$ cat config.mk
export PLATFORM = ihp-sg13g2
export DESIGN_NAME = proc_run_ctrl
export DESIGN_NICKNAME = d
export VERILOG_FILES = /design/src/rtl/proc_ctrl_pkg.sv /design/src/rtl/run_timer.sv /design/src/rtl/proc_run_ctrl.sv
export SDC_FILE = /design/constraint.sdc
export NUM_CORES = 1
export LEC_CHECK = 0
export BUFFER_PORTS_ARGS = -buffer_cell sg13g2_buf_1
export CORE_MARGIN = 20
export CORE_UTILIZATION = 31
export CTS_CLUSTER_DIAMETER = 150
export DETAILED_ROUTE_END_ITERATION = 7
export MAX_ROUTING_LAYER = Metal4
export PLACE_DENSITY = 0.6
export SETUP_SLACK_MARGIN = 0.15
export SLEW_MARGIN = 15
export SYNTH_ARGS = -nofsm -noshare
export SYNTH_HDL_FRONTEND = slang
export SYNTH_HIERARCHICAL = 1
export SYNTH_SLANG_ARGS = --single-unit
$ cat constraint.sdc
create_clock -name clk -period 1.7 [get_ports clk]
set_input_delay 0.51 -clock clk [delete_from_list [all_inputs] [get_ports clk]]
set_output_delay 0.51 -clock clk [all_outputs]
set_load 0.02 [all_outputs]
$ cat src/rtl/proc_ctrl_pkg.sv
// Shared definitions for the processor run controller.
//   CNT_W   : width of the RUN-cycle counter exposed as cycle_count
//   state_e : controller FSM states
package proc_ctrl_pkg;

  localparam int unsigned CNT_W = 16;

  typedef enum logic [2:0] {
    S_IDLE    = 3'd0,
    S_HOLD    = 3'd1,
    S_RUN     = 3'd2,
    S_RD_ADDR = 3'd3,
    S_RD_WAIT = 3'd4,
    S_SEND    = 3'd5
  } state_e;

endpackage

$ cat src/rtl/run_timer.sv
// RUN-phase cycle counter with timeout detection.
//   clk, rst : clock, synchronous active-high reset
//   clear    : zero the count (new run)
//   enable   : count one RUN cycle
//   count    : cycles counted so far (saturates, never wraps)
//   expired  : count has reached TIMEOUT-1 (this cycle is the last allowed)
module run_timer
  import proc_ctrl_pkg::*;
#(
  parameter int unsigned TIMEOUT = 1000
) (
  input  logic             clk,
  input  logic             rst,
  input  logic             clear,
  input  logic             enable,
  output logic [CNT_W-1:0] count,
  output logic             expired
);

  logic [CNT_W-1:0] count_q;
  logic [CNT_W-1:0] count_d;

  always_comb begin
    count_d = count_q;
    if (clear) begin
      count_d = '0;
    end else if (enable && (count_q != '1)) begin
      count_d = count_q + 1'b1;
    end
  end

  always_ff @(posedge clk) begin
    if (rst) begin
      count_q <= '0;
    end else begin
      count_q <= count_d;
    end
  end

  assign count   = count_q;
  assign expired = (count_q == CNT_W'(TIMEOUT - 1));

endmodule

$ cat src/rtl/proc_run_ctrl.sv
// Run controller: resets a processor, lets it run until it reports completion
// (or a timeout), then reads DUMP_WORDS words of its data memory back out
// through a valid/ready port.
//   clk, rst            : clock, synchronous active-high reset
//   start               : run request (only honoured in IDLE)
//   proc_state          : processor completion level
//   proc_rst            : processor reset, held low after a run for read-back
//   mem_addr/mem_rdata  : data-memory read port, one-cycle read latency
//   dump_data/valid/ready : read-back word stream
//   busy, done, timeout : status; done/timeout sticky until next start
//   cycle_count         : RUN cycles counted
module proc_run_ctrl
  import proc_ctrl_pkg::*;
#(
  parameter int unsigned WIDTH       = 8,
  parameter int unsigned ADDR_W      = 8,
  parameter int unsigned DUMP_WORDS  = 16,
  parameter int unsigned HOLD_CYCLES = 4,
  parameter int unsigned TIMEOUT     = 1000
) (
  input  logic              clk,
  input  logic              rst,
  input  logic              start,
  input  logic              proc_state,
  output logic              proc_rst,
  output logic [ADDR_W-1:0] mem_addr,
  input  logic [WIDTH-1:0]  mem_rdata,
  output logic [WIDTH-1:0]  dump_data,
  output logic              dump_valid,
  input  logic              dump_ready,
  output logic              busy,
  output logic              done,
  output logic              timeout,
  output logic [CNT_W-1:0]  cycle_count
);

  localparam int unsigned HOLD_W = (HOLD_CYCLES > 1) ? $clog2(HOLD_CYCLES) : 1;
  localparam logic [HOLD_W-1:0] HOLD_LAST = HOLD_W'(HOLD_CYCLES - 1);
  localparam logic [ADDR_W-1:0] ADDR_LAST = ADDR_W'(DUMP_WORDS - 1);

  state_e              state_q, state_d;
  logic [HOLD_W-1:0]   hold_q, hold_d;
  logic [ADDR_W-1:0]   addr_q, addr_d;
  logic [WIDTH-1:0]    data_q, data_d;
  logic                proc_rst_q, proc_rst_d;
  logic                done_q, done_d;
  logic                timeout_q, timeout_d;
  logic                tmr_clear, tmr_en, tmr_expired;

  run_timer #(.TIMEOUT(TIMEOUT)) u_timer (
    .clk     (clk),
    .rst     (rst),
    .clear   (tmr_clear),
    .enable  (tmr_en),
    .count   (cycle_count),
    .expired (tmr_expired)
  );

  always_comb begin
    state_d    = state_q;
    hold_d     = hold_q;
    addr_d     = addr_q;
    data_d     = data_q;
    proc_rst_d = proc_rst_q;
    done_d     = done_q;
    timeout_d  = timeout_q;
    tmr_clear  = 1'b0;
    tmr_en     = 1'b0;
    unique case (state_q)
      S_IDLE: begin
        if (start) begin
          state_d    = S_HOLD;
          hold_d     = '0;
          proc_rst_d = 1'b1;
          done_d     = 1'b0;
          timeout_d  = 1'b0;
          tmr_clear  = 1'b1;
        end
      end
      S_HOLD: begin
        if (hold_q == HOLD_LAST) begin
          state_d    = S_RUN;
          proc_rst_d = 1'b0;
        end else begin
          hold_d = hold_q + 1'b1;
        end
      end
      S_RUN: begin
        // Completion wins over a timeout landing in the same cycle.
        if (proc_state) begin
          state_d = S_RD_ADDR;
          addr_d  = '0;
        end else begin
          tmr_en = 1'b1;
          if (tmr_expired) begin
            state_d   = S_IDLE;
            timeout_d = 1'b1;
            done_d    = 1'b1;
          end
        end
      end
      S_RD_ADDR: state_d = S_RD_WAIT;
      S_RD_WAIT: begin
        data_d  = mem_rdata;
        state_d = S_SEND;
      end
      S_SEND: begin
        if (dump_ready) begin
          if (addr_q == ADDR_LAST) begin
            state_d = S_IDLE;
            done_d  = 1'b1;
          end else begin
            addr_d  = addr_q + 1'b1;
            state_d = S_RD_ADDR;
          end
        end
      end
      default: state_d = S_IDLE;
    endcase
  end

  always_ff @(posedge clk) begin
    if (rst) begin
      state_q    <= S_IDLE;
      hold_q     <= '0;
      addr_q     <= '0;
      data_q     <= '0;
      proc_rst_q <= 1'b1;
      done_q     <= 1'b0;
      timeout_q  <= 1'b0;
    end else begin
      state_q    <= state_d;
      hold_q     <= hold_d;
      addr_q     <= addr_d;
      data_q     <= data_d;
      proc_rst_q <= proc_rst_d;
      done_q     <= done_d;
      timeout_q  <= timeout_d;
    end
  end

  assign proc_rst   = proc_rst_q;
  assign mem_addr   = addr_q;
  assign dump_data  = data_q;
  assign dump_valid = (state_q == S_SEND);
  assign busy       = (state_q != S_IDLE);
  assign done       = done_q;
  assign timeout    = timeout_q;

endmodule

-- Yosys cells after proc, flatten, opt, wreduce, memory -nomap -nowiden
Cells that the tools add are included.
- flip-flop bits (word level): 40
- output and inout port bits: 37
- memories: 0
- RAM bits: 0
- memory bits (read-only): 0
- latch bits: 0
- equality and inequality tests: 19
- bitwise logic cells: 0
- shift-type cells: 0
- add/subtract/negate cells: 3
- order comparisons: 0
- divide/modulo/power cells: 0
- multipliers: 0
- reductions and logical operators: 14
- muxes and demuxes: 28
- operators with widths (operator ; count):
    2-to-1 mux 8 bit ; 3
    one-hot mux 3 bit (6 select lines) ; 1
    adder 16 x 1 -> 16 bit, second input constant ; 1
    == test 16 x 10 -> 1 bit, second input constant ; 1
    != test 16 bit, second input constant ; 1
    one-hot mux 8 bit (2 select lines) ; 1
    2-to-1 mux 3 bit ; 5
    != test 2 bit, second input constant ; 7
    AND reduction 4 bit ; 3
    2-to-1 mux 1 bit ; 11
    adder 8 x 1 -> 8 bit, second input constant ; 1
    == test 8 x 4 -> 1 bit, second input constant ; 1
    == test 3 x 2 -> 1 bit, second input constant ; 2
    == test 3 bit, second input constant ; 2
    2-to-1 mux 2 bit ; 3
    AND reduction 3 bit ; 2
    AND reduction 6 bit ; 1
    nonzero test 2 bit ; 3
    nonzero test 3 bit ; 2
    != test 2 x 1 -> 1 bit, second input constant ; 2
    one-hot mux 1 bit (2 select lines) ; 2
    one-hot mux 2 bit (2 select lines) ; 1
    == test 3 x 1 -> 1 bit, second input constant ; 1
    zero test 3 bit ; 1
    6 further kinds ; 6

-- Depth between registers and ports, before layout
Gate-level depths: netlist of the first run.
- depth after elaboration: 4
- mapped depth: 8
- gate-level depth less buffers: 8

-- Cells and area by module
The synthesis of the first run kept the hierarchy.
- modules (own cells, without submodules) (module ; instances ; cells each ; seq. area each (sq um) ; area an instance (sq um)):
    proc_run_ctrl ; 1 ; 144 ; 1175.7 ; 2291.5
    run_timer ; 1 ; 108 ; 783.8 ; 1683.8

-- Worst setup path after synthesis of the first run
Ideal clock, no wire load.
- path type: input to register
- start: in proc_state
- end: reg u_timer.count_q[14] (netlist: u_timer/count[14])
- stages on the path: 5
- arrival: 1.414 ns
- path slack: 0.147 ns
- required time: 1.562 ns
- setup time: 0.138 ns
- cell sequence: nor2_1 -> nand4_1 -> nor4_2 -> nand3_1 -> a221oi_1
- word-level cells in the longest chain between the ends: 3
- ends and longest elaborated chain (item ; RTL line ; text):
    from (decl) ; proc_run_ctrl.sv:24 ; input logic proc_state,
    2-to-1 mux 1 bit ; proc_run_ctrl.sv:90 ; if (proc_state) begin
    2-to-1 mux 1 bit ; proc_run_ctrl.sv:69 ; unique case (state_q)
    logical AND 1 bit ; run_timer.sv:27 ; end else if (enable && (count_q != '1)) begin
    to (signal assigned) ; run_timer.sv:36 ; count_q <= count_d;
    to (decl) ; run_timer.sv:20 ; logic [CNT_W-1:0] count_q;
No other way between the ends.
A chain may end at the register's enable or synchronous reset.

-- Final worst setup path of the first run
- start: reg state_q[0]
- end: out dump_valid
- word-level cells in the longest chain between the ends: 1
- ends and longest elaborated chain (item ; RTL line ; text):
    from (decl) ; proc_run_ctrl.sv:41 ; state_e state_q, state_d;
    from (signal assigned) ; proc_run_ctrl.sv:132 ; state_q <= state_d;
    == test 3 bit ; proc_run_ctrl.sv:145 ; assign dump_valid = (state_q == S_SEND);
    to (decl) ; proc_run_ctrl.sv:29 ; output logic dump_valid,
No other way between the ends.

==> reports/qor.csv, run 1 <==
stage,metric,value,unit
clock_network,clock_latency,230,ps
worst_setup_path,r2r_slack,280,ps
timing,slew-limit-headroom,88.7,%
cells_and_area,fin_util,38.7,%
cells_and_area,fin_nets,373,
die,die_w,153,µm
placement,dp_hpwl,6160,µm
logic_synthesis,yosysWarnings,4,
global_routing,overflow,0,
cells_and_area,fin_cells,358,
worst_setup_path,cp-end-kind,output pin,
logic_synthesis,syn_inst,252,
cells_and_area,synthToLayoutAreaGrowth,20.5,%
worst_setup_path,cp.arrival,920,ps
hold_path,hold_start,dump_data[7],
cells_and_area,antenna_cells,0,
placement,dp_cells,346,
worst_setup_path,slowest_stage,dfrbpq_1,
power_and_ir_drop,p_leak,480,nW
power_and_ir_drop,internal_power,1.55,mW
worst_setup_path,crit_chain,nand3b_1 -> inv_1 -> buf_1,
power_and_ir_drop,switching_power,0.329,mW
clock_network,clock_path_buffers,2,
placement,portBuffers,49,
power_and_ir_drop,ir_worst_vdd,7190,µV
logic_synthesis,synth.distinct_cells,33,
clock_network,cts_tree,done,
clock_network,cts_buffers,9,
detailed_routing,metal3_length,3420,µm
power_and_ir_drop,total_power,1.88,mW
detailed_routing,drt-wirelength-per-cell,22.1,µm
die,die_height,153,µm
timing,timing.final.crit_period,1430,ps
die,taps,0,
timing,clock.fmax,697,MHz
timing,skew,5.54,ps
global_routing,grtUsageTotal,6.45,%
timing,drv_fanout,0,
die,initial_utilization,32.1,%
die,coreArea,12400,µm²
power_and_ir_drop,p_sw_share,17.5,%
worst_setup_path,r2r-start,state_q[0],
worst_setup_path,path_max_fanout,8,
detailed_routing,metal4_length,38,µm
worst_setup_path,cpPeakStageDelay,260,ps
clock_network,cts-htree-levels,3,
worst_setup_path,cp-start-kind,flop,
worst_setup_path,rr_worst_depth,8,
detailed_routing,dr.pass1.iters,4,
logic_synthesis,synth-seq-area-share,49.3,%
clock_network,numClockSinks,40,
detailed_routing,final_antenna_net_count,0,
worst_setup_path,rr_endpoint,u_timer/count[13],
detailed_routing,first_iter_violations,66,
timing,drv_slew,0,
die,io_pins,50,
clock_network,root_buffer,buf_4,
logic_synthesis,ys_ff_latch,40,
hold_path,hold_path_class,reg -> reg,
detailed_routing,vias,2012,
cells_and_area,mostFrequentLayoutCell,buf_1,
worst_setup_path,critPathTopFamily,flip-flops,
detailed_routing,vias_per_cell,5.62,
flow_run,cap_violations,0,
logic_synthesis,synth_ff_type,dfrbpq_1,
timing,finalHoldViolations,0,
worst_setup_path,cp_num_buf_inv,2,
worst_setup_path,critPathKind,reg -> out,
worst_setup_path,required,1190,ps
global_routing,antenna_found_initial,0,
clock_network,cts.reportedPaths.clkPinSlew,40,ps
placement,preCtsSetupSlack,76.7,ps
global_routing,grt_pass1_wl,12200,µm
placement,gp_congestion,0.593,
detailed_routing,wl_metal2,4450,µm
logic_synthesis,synth.avg_cell_area,15.8,µm²
global_routing,grt_max_degree,9,
timing,fin_crit_sh,84.4,%
logic_synthesis,synth_area,3980,µm²
hold_path,whs_endpoint,dump_data[7],
timing,setup-violations-final,0,
die,rows,29,
power_and_ir_drop,seqPwrFrac,70.0,%
timing,finalWorstSetupSlack,265,ps
timing,rsz0062_at_grt,false,
power_and_ir_drop,clkPwrFrac,21.8,%
power_and_ir_drop,pwr-share-comb,8.1,%
die,die_area,23500,µm²
timing,worst_slew_pin_slew,283,ps
detailed_routing,routed_wl,7910,µm
cells_and_area,drive_above_1_share,5.03,%
detailed_routing,route.detailed.drc,0,
timing,timing.setup.tns,0,ps
global_routing,grt_pass1_vias,1979,
cells_and_area,final_cell_mix,"68 x buf_1, 40 x dfrbpq_1, 40 x tiehi",
power_and_ir_drop,powerDensity,392,nW/µm²
run_status,status,finished clean,
hold_path,hold_depth,2,
worst_setup_path,startpoint,state_q[0],
worst register-to-register path: stages, from the launching register on:
cell and delay [ps]:
dfrbpq_1 240, nor2_1 140, nand2_1 110, nor2_2 80, nand4_1 180, nor4_2 220, buf_1 130, and4_1 160
nor3_1 40
worst max path at each step:
stage | to | cells after the start | slack, ps
finish | dump_valid | 3 | 270
global route | dump_valid | 3 | 150
CTS | u_timer/count[14] | 7 | 190
detailed placement | u_timer/count[14] | 6 | 80
global placement | u_timer/count[14] | 6 | 130
floorplan | u_timer/count[14] | 5 | 210
synth_stat cells, types with 3 or more instances:
cell | instances | area (µm²)
or2_1 | 5 | 45.4
nand4_1 | 9 | 98.0
nand2_1 | 28 | 203
and4_1 | 4 | 58.1
a21o_1 | 7 | 88.9
or3_1 | 4 | 50.8
dfrbpq_1 | 40 | 1960
and2_1 | 6 | 54.4
nor4_2 | 3 | 65.3
inv_1 | 12 | 65.3
nor2_1 | 22 | 160
nand3b_1 | 6 | 76.2
nand2b_1 | 9 | 81.6
nand3_1 | 10 | 90.7
nor4_1 | 6 | 65.3
a21oi_1 | 26 | 236
mux2_1 | 3 | 54.4
a221oi_1 | 3 | 43.5
a22oi_1 | 3 | 32.5
o21ai_1 | 15 | 136
nor3_1 | 10 | 90.7
buf_1 | 7 | 50.8
state kept, by name (all words and copies together) (netlist names):
signal and count:
state_q 3, timeout 1, done 1, dump_data 8, hold_q 2, mem_addr 8
proc_rst 1, u_timer/count 16
cell type report:
class / instances / area (µm²)
inverters: 12 / 65.3
clock buffers: 9 / 131
repair buffers: 68 / 494
fillers: 825 / 7580
multi-input cells: 189 / 1850
tie cells: 40 / 290
flip-flops and latches: 40 / 1960
power by group through the flow:
stage          Clock (mW)  Sequential [mW]  Combinational [mW]
5_1_grt             0.473             1.31               0.170
3_5_place_dp            0             1.33               0.152
2_1_floorplan           0             1.33               0.107
4_1_cts             0.434             1.31               0.153
6_report            0.409             1.31               0.153
3_3_place_gp            0             1.33               0.150
metal layers:
layer,GRT usage [%],vias to the layer above,share of wire (%)
Metal5,-,-,0
Metal4,0,0,0.48
Metal3,7.14,16,43
Metal2,12.0,899,56
Metal1,-,1097,-
metrics by stage:
step / area [µm²] / hold WS [ps]
floorplan: 4250 / 305
global placement: 4640 / 284
global route: 4790 / 320
finish: 4790 / 300
CTS: 4770 / 302
detailed placement: 4640 / 289
cells by family (layout without fill, tap and decap cells):
group,count (synthesis),count (layout),share of synthesized area [%]
AOI/OAI and AO/OA,54,54,13.5
and+or+nand+nor,131,131,31.2
xor gates and xnor gates,1,1,0.365
DFF,40,40,49.3
buffers and inverters,21,89,3.88
other,2,40,0.365
muxes,3,3,1.37
repair_timing:
item / CTS / global route
setup buffers: 0 / 3
endpoints found under the setup margin: 0 / 4
resized for setup: 0 / 0
hold buffers: 0 / 0
No activity file was read; power rests on OpenSTA's default activity.
==> run 2: changes to the inputs <==
- PLACE_DENSITY: 0.6 -> 0.62
- clock period: 1.7 -> 1.2 ns (I/O delays scaled with it)
==> run 2 against run 1 <==
- the run now ends with negative setup slack unresolved
- die area is the same
- critical path type is now reg -> reg
- global-route usage up 1.0 points
- largest cell class is now multi-input combinational cells
- worst hold slack worse by 14 ps
==> reports/qor.csv, run 2 (synthesis gave the netlist of run 1 again) <==
stage,metric,value,unit
timing,timing.setup.tns,-638,ps
clock_network,clock_path_buffers,2,
detailed_routing,metal4_length,292,µm
timing,drv_slew,0,
detailed_routing,wl_metal2,5540,µm
die,io_pins,50,
hold_path,hold_depth,1,
worst_setup_path,rr_endpoint,u_timer/count[8],
clock_network,clock_latency,230,ps
timing,drv_fanout,0,
global_routing,grt_pass1_wl,14600,µm
placement,gp_congestion,0.583,
worst_setup_path,r2r_slack,-120,ps
cells_and_area,mostFrequentLayoutCell,buf_1,
run_status,violations,negative setup slack,
timing,slew-limit-headroom,90.9,%
placement,placed_cell_area,5000,µm²
timing,timing.final.crit_period,1320,ps
detailed_routing,route.detailed.drc,0,
die,die_area,23500,µm²
power_and_ir_drop,powerDensity,463,nW/µm²
detailed_routing,final_antenna_net_count,0,
hold_path,hold_start,u_timer/count[6],
worst_setup_path,r2r-start,state_q[0],
cells_and_area,synthToLayoutAreaGrowth,57.3,%
detailed_routing,vias_per_cell,5.29,
die,coreArea,12400,µm²
detailed_routing,highest_layer,Metal4,
detailed_routing,vias,2328,
clock_network,holdBufCountCts,0,
timing,whs,286,ps
cells_and_area,fin_nets,448,
worst_setup_path,required,1300,ps
die,taps,0,
global_routing,antenna_found_initial,0,
worst_setup_path,cp-start-kind,flop,
detailed_routing,dr.pass1.iters,4,
cells_and_area,largest_reg_flops,16,
hold_path,hold_path_class,reg -> reg,
worst_setup_path,path_max_fanout,3,
die,initial_utilization,32.1,%
clock_network,cts_tree,done,
placement,portBuffers,49,
clock_network,cts_buffers,9,
detailed_routing,drt-wirelength-per-cell,21.1,µm
hold_path,whs_endpoint,u_timer/count[6],
clock_network,cts-htree-levels,3,
detailed_routing,routed_wl,9290,µm
cells_and_area,fin_cells,440,
timing,setup-violations-final,9,
placement,dp_cells,383,
flow_run,cap_violations,0,
timing,worst_slew_pin_slew,228,ps
global_routing,grtUsageTotal,7.48,%
run_status,status,"finished, violations left",
worst_setup_path,critPathKind,reg -> reg,
clock_network,root_buffer,buf_4,
timing,finalHoldViolations,0,
timing,skew,5.67,ps
cells_and_area,fin_area,6250,µm²
cells_and_area,drive_above_1_share,34.8,%
timing,finalWorstSetupSlack,-119,ps
timing,fin_crit_sh,110,%
die,die_w,153,µm
power_and_ir_drop,ir_worst_vdd,5800,µV
power_and_ir_drop,p_leak,422,nW
worst_setup_path,cp-end-kind,flop,
worst_setup_path,rr_worst_depth,9,
die,die_height,153,µm
clock_network,cts.reportedPaths.clkPinSlew,50,ps
global_routing,grt_pass1_vias,2408,
global_routing,grt_max_degree,9,
detailed_routing,metal3_length,3460,µm
die,rows,29,
timing,clock.fmax,758,MHz
worst_setup_path,cp.arrival,1420,ps
cells_and_area,final_cell_mix,"82 x buf_1, 40 x tiehi, 38 x buf_2",
detailed_routing,first_iter_violations,120,
global_routing,overflow,0,
placement,dp_hpwl,6530,µm
timing,rsz0062_at_grt,true,
cells_and_area,antenna_cells,0,
clock_network,numClockSinks,40,
[run 2: cell types whose count changed in the layout (fill, tap and decap cells not counted), moves of 8 or more]
| cell | before | now |
|---|---|---|
| buf_2 | 0 | 38 |
| dfrbpq_1 | 40 | 15 |
| dfrbpq_2 | 0 | 25 |
| buf_8 | 0 | 23 |
| buf_1 | 68 | 82 |
| a21oi_1 | 26 | 16 |
| a21oi_2 | 0 | 10 |
| nor3_1 | 10 | 2 |
| nor3_2 | 0 | 8 |
[run 2: through the flow]
step | utilization [%] | setup WS, ps | power, mW
2_1_floorplan | - | -99.6 | 2.05
3_3_place_gp | 40.4 | -114 | 2.14
3_5_place_dp | 40.4 | -146 | 2.15
4_1_cts | 46.3 | -31.4 | 2.89
5_1_grt | 50.6 | -190 | 3.02
6_report | 50.6 | -119 | 2.89
[run 2: cell type report]
cell class	count	area, µm²
timing repair buffer	143	1630
tie	40	290
multi-input combinational	189	2080
fill	727	6110
inverter	12	76.2
sequential	40	2000
clock buffer	16	181
[run 2: metal layers]
metal / track usage [%] / vias up
Metal1: - / 1259
Metal2: 14.9 / 1017
Metal3: 7.54 / 52
Metal4: 0 / 0
Metal5: - / -
[run 2: report_power, final]
part | internal [mW] | switching, mW
Sequential | 1.85 | 0.0193
Clock | 0.340 | 0.313
Combinational | 0.184 | 0.190
[run 2: worst max-delay path by stage]
stage | slack, ps | depth (start not counted) | startpoint | to
2_1_floorplan | -100 | 5 | proc_state | u_timer/count[14]
3_3_place_gp | -110 | 6 | proc_state | u_timer/count[11]
3_5_place_dp | -150 | 7 | proc_state | u_timer/count[12]
4_1_cts | -30 | 8 | state_q[0] | u_timer/count[15]
5_1_grt | -190 | 8 | state_q[0] | u_timer/count[15]
6_report | -120 | 9 | state_q[0] | u_timer/count[8]
[run 2: what timing repair did]
item                                    in CTS  in global routing
setup buffers                               28                 13
endpoints found under the setup margin      40                 56
resized for setup                           64                 66
pin swaps                                   26                 27
[run 2: critical path, cell delays in order, from the launching register on]
cell and delay, ps:
dfrbpq_2 200, nor2_2 90, nand2_2 70, nor2_2 80, nand4_1 170, buf_1 120, buf_2 90, or3_1 160
or3_1 150, a21oi_2 70
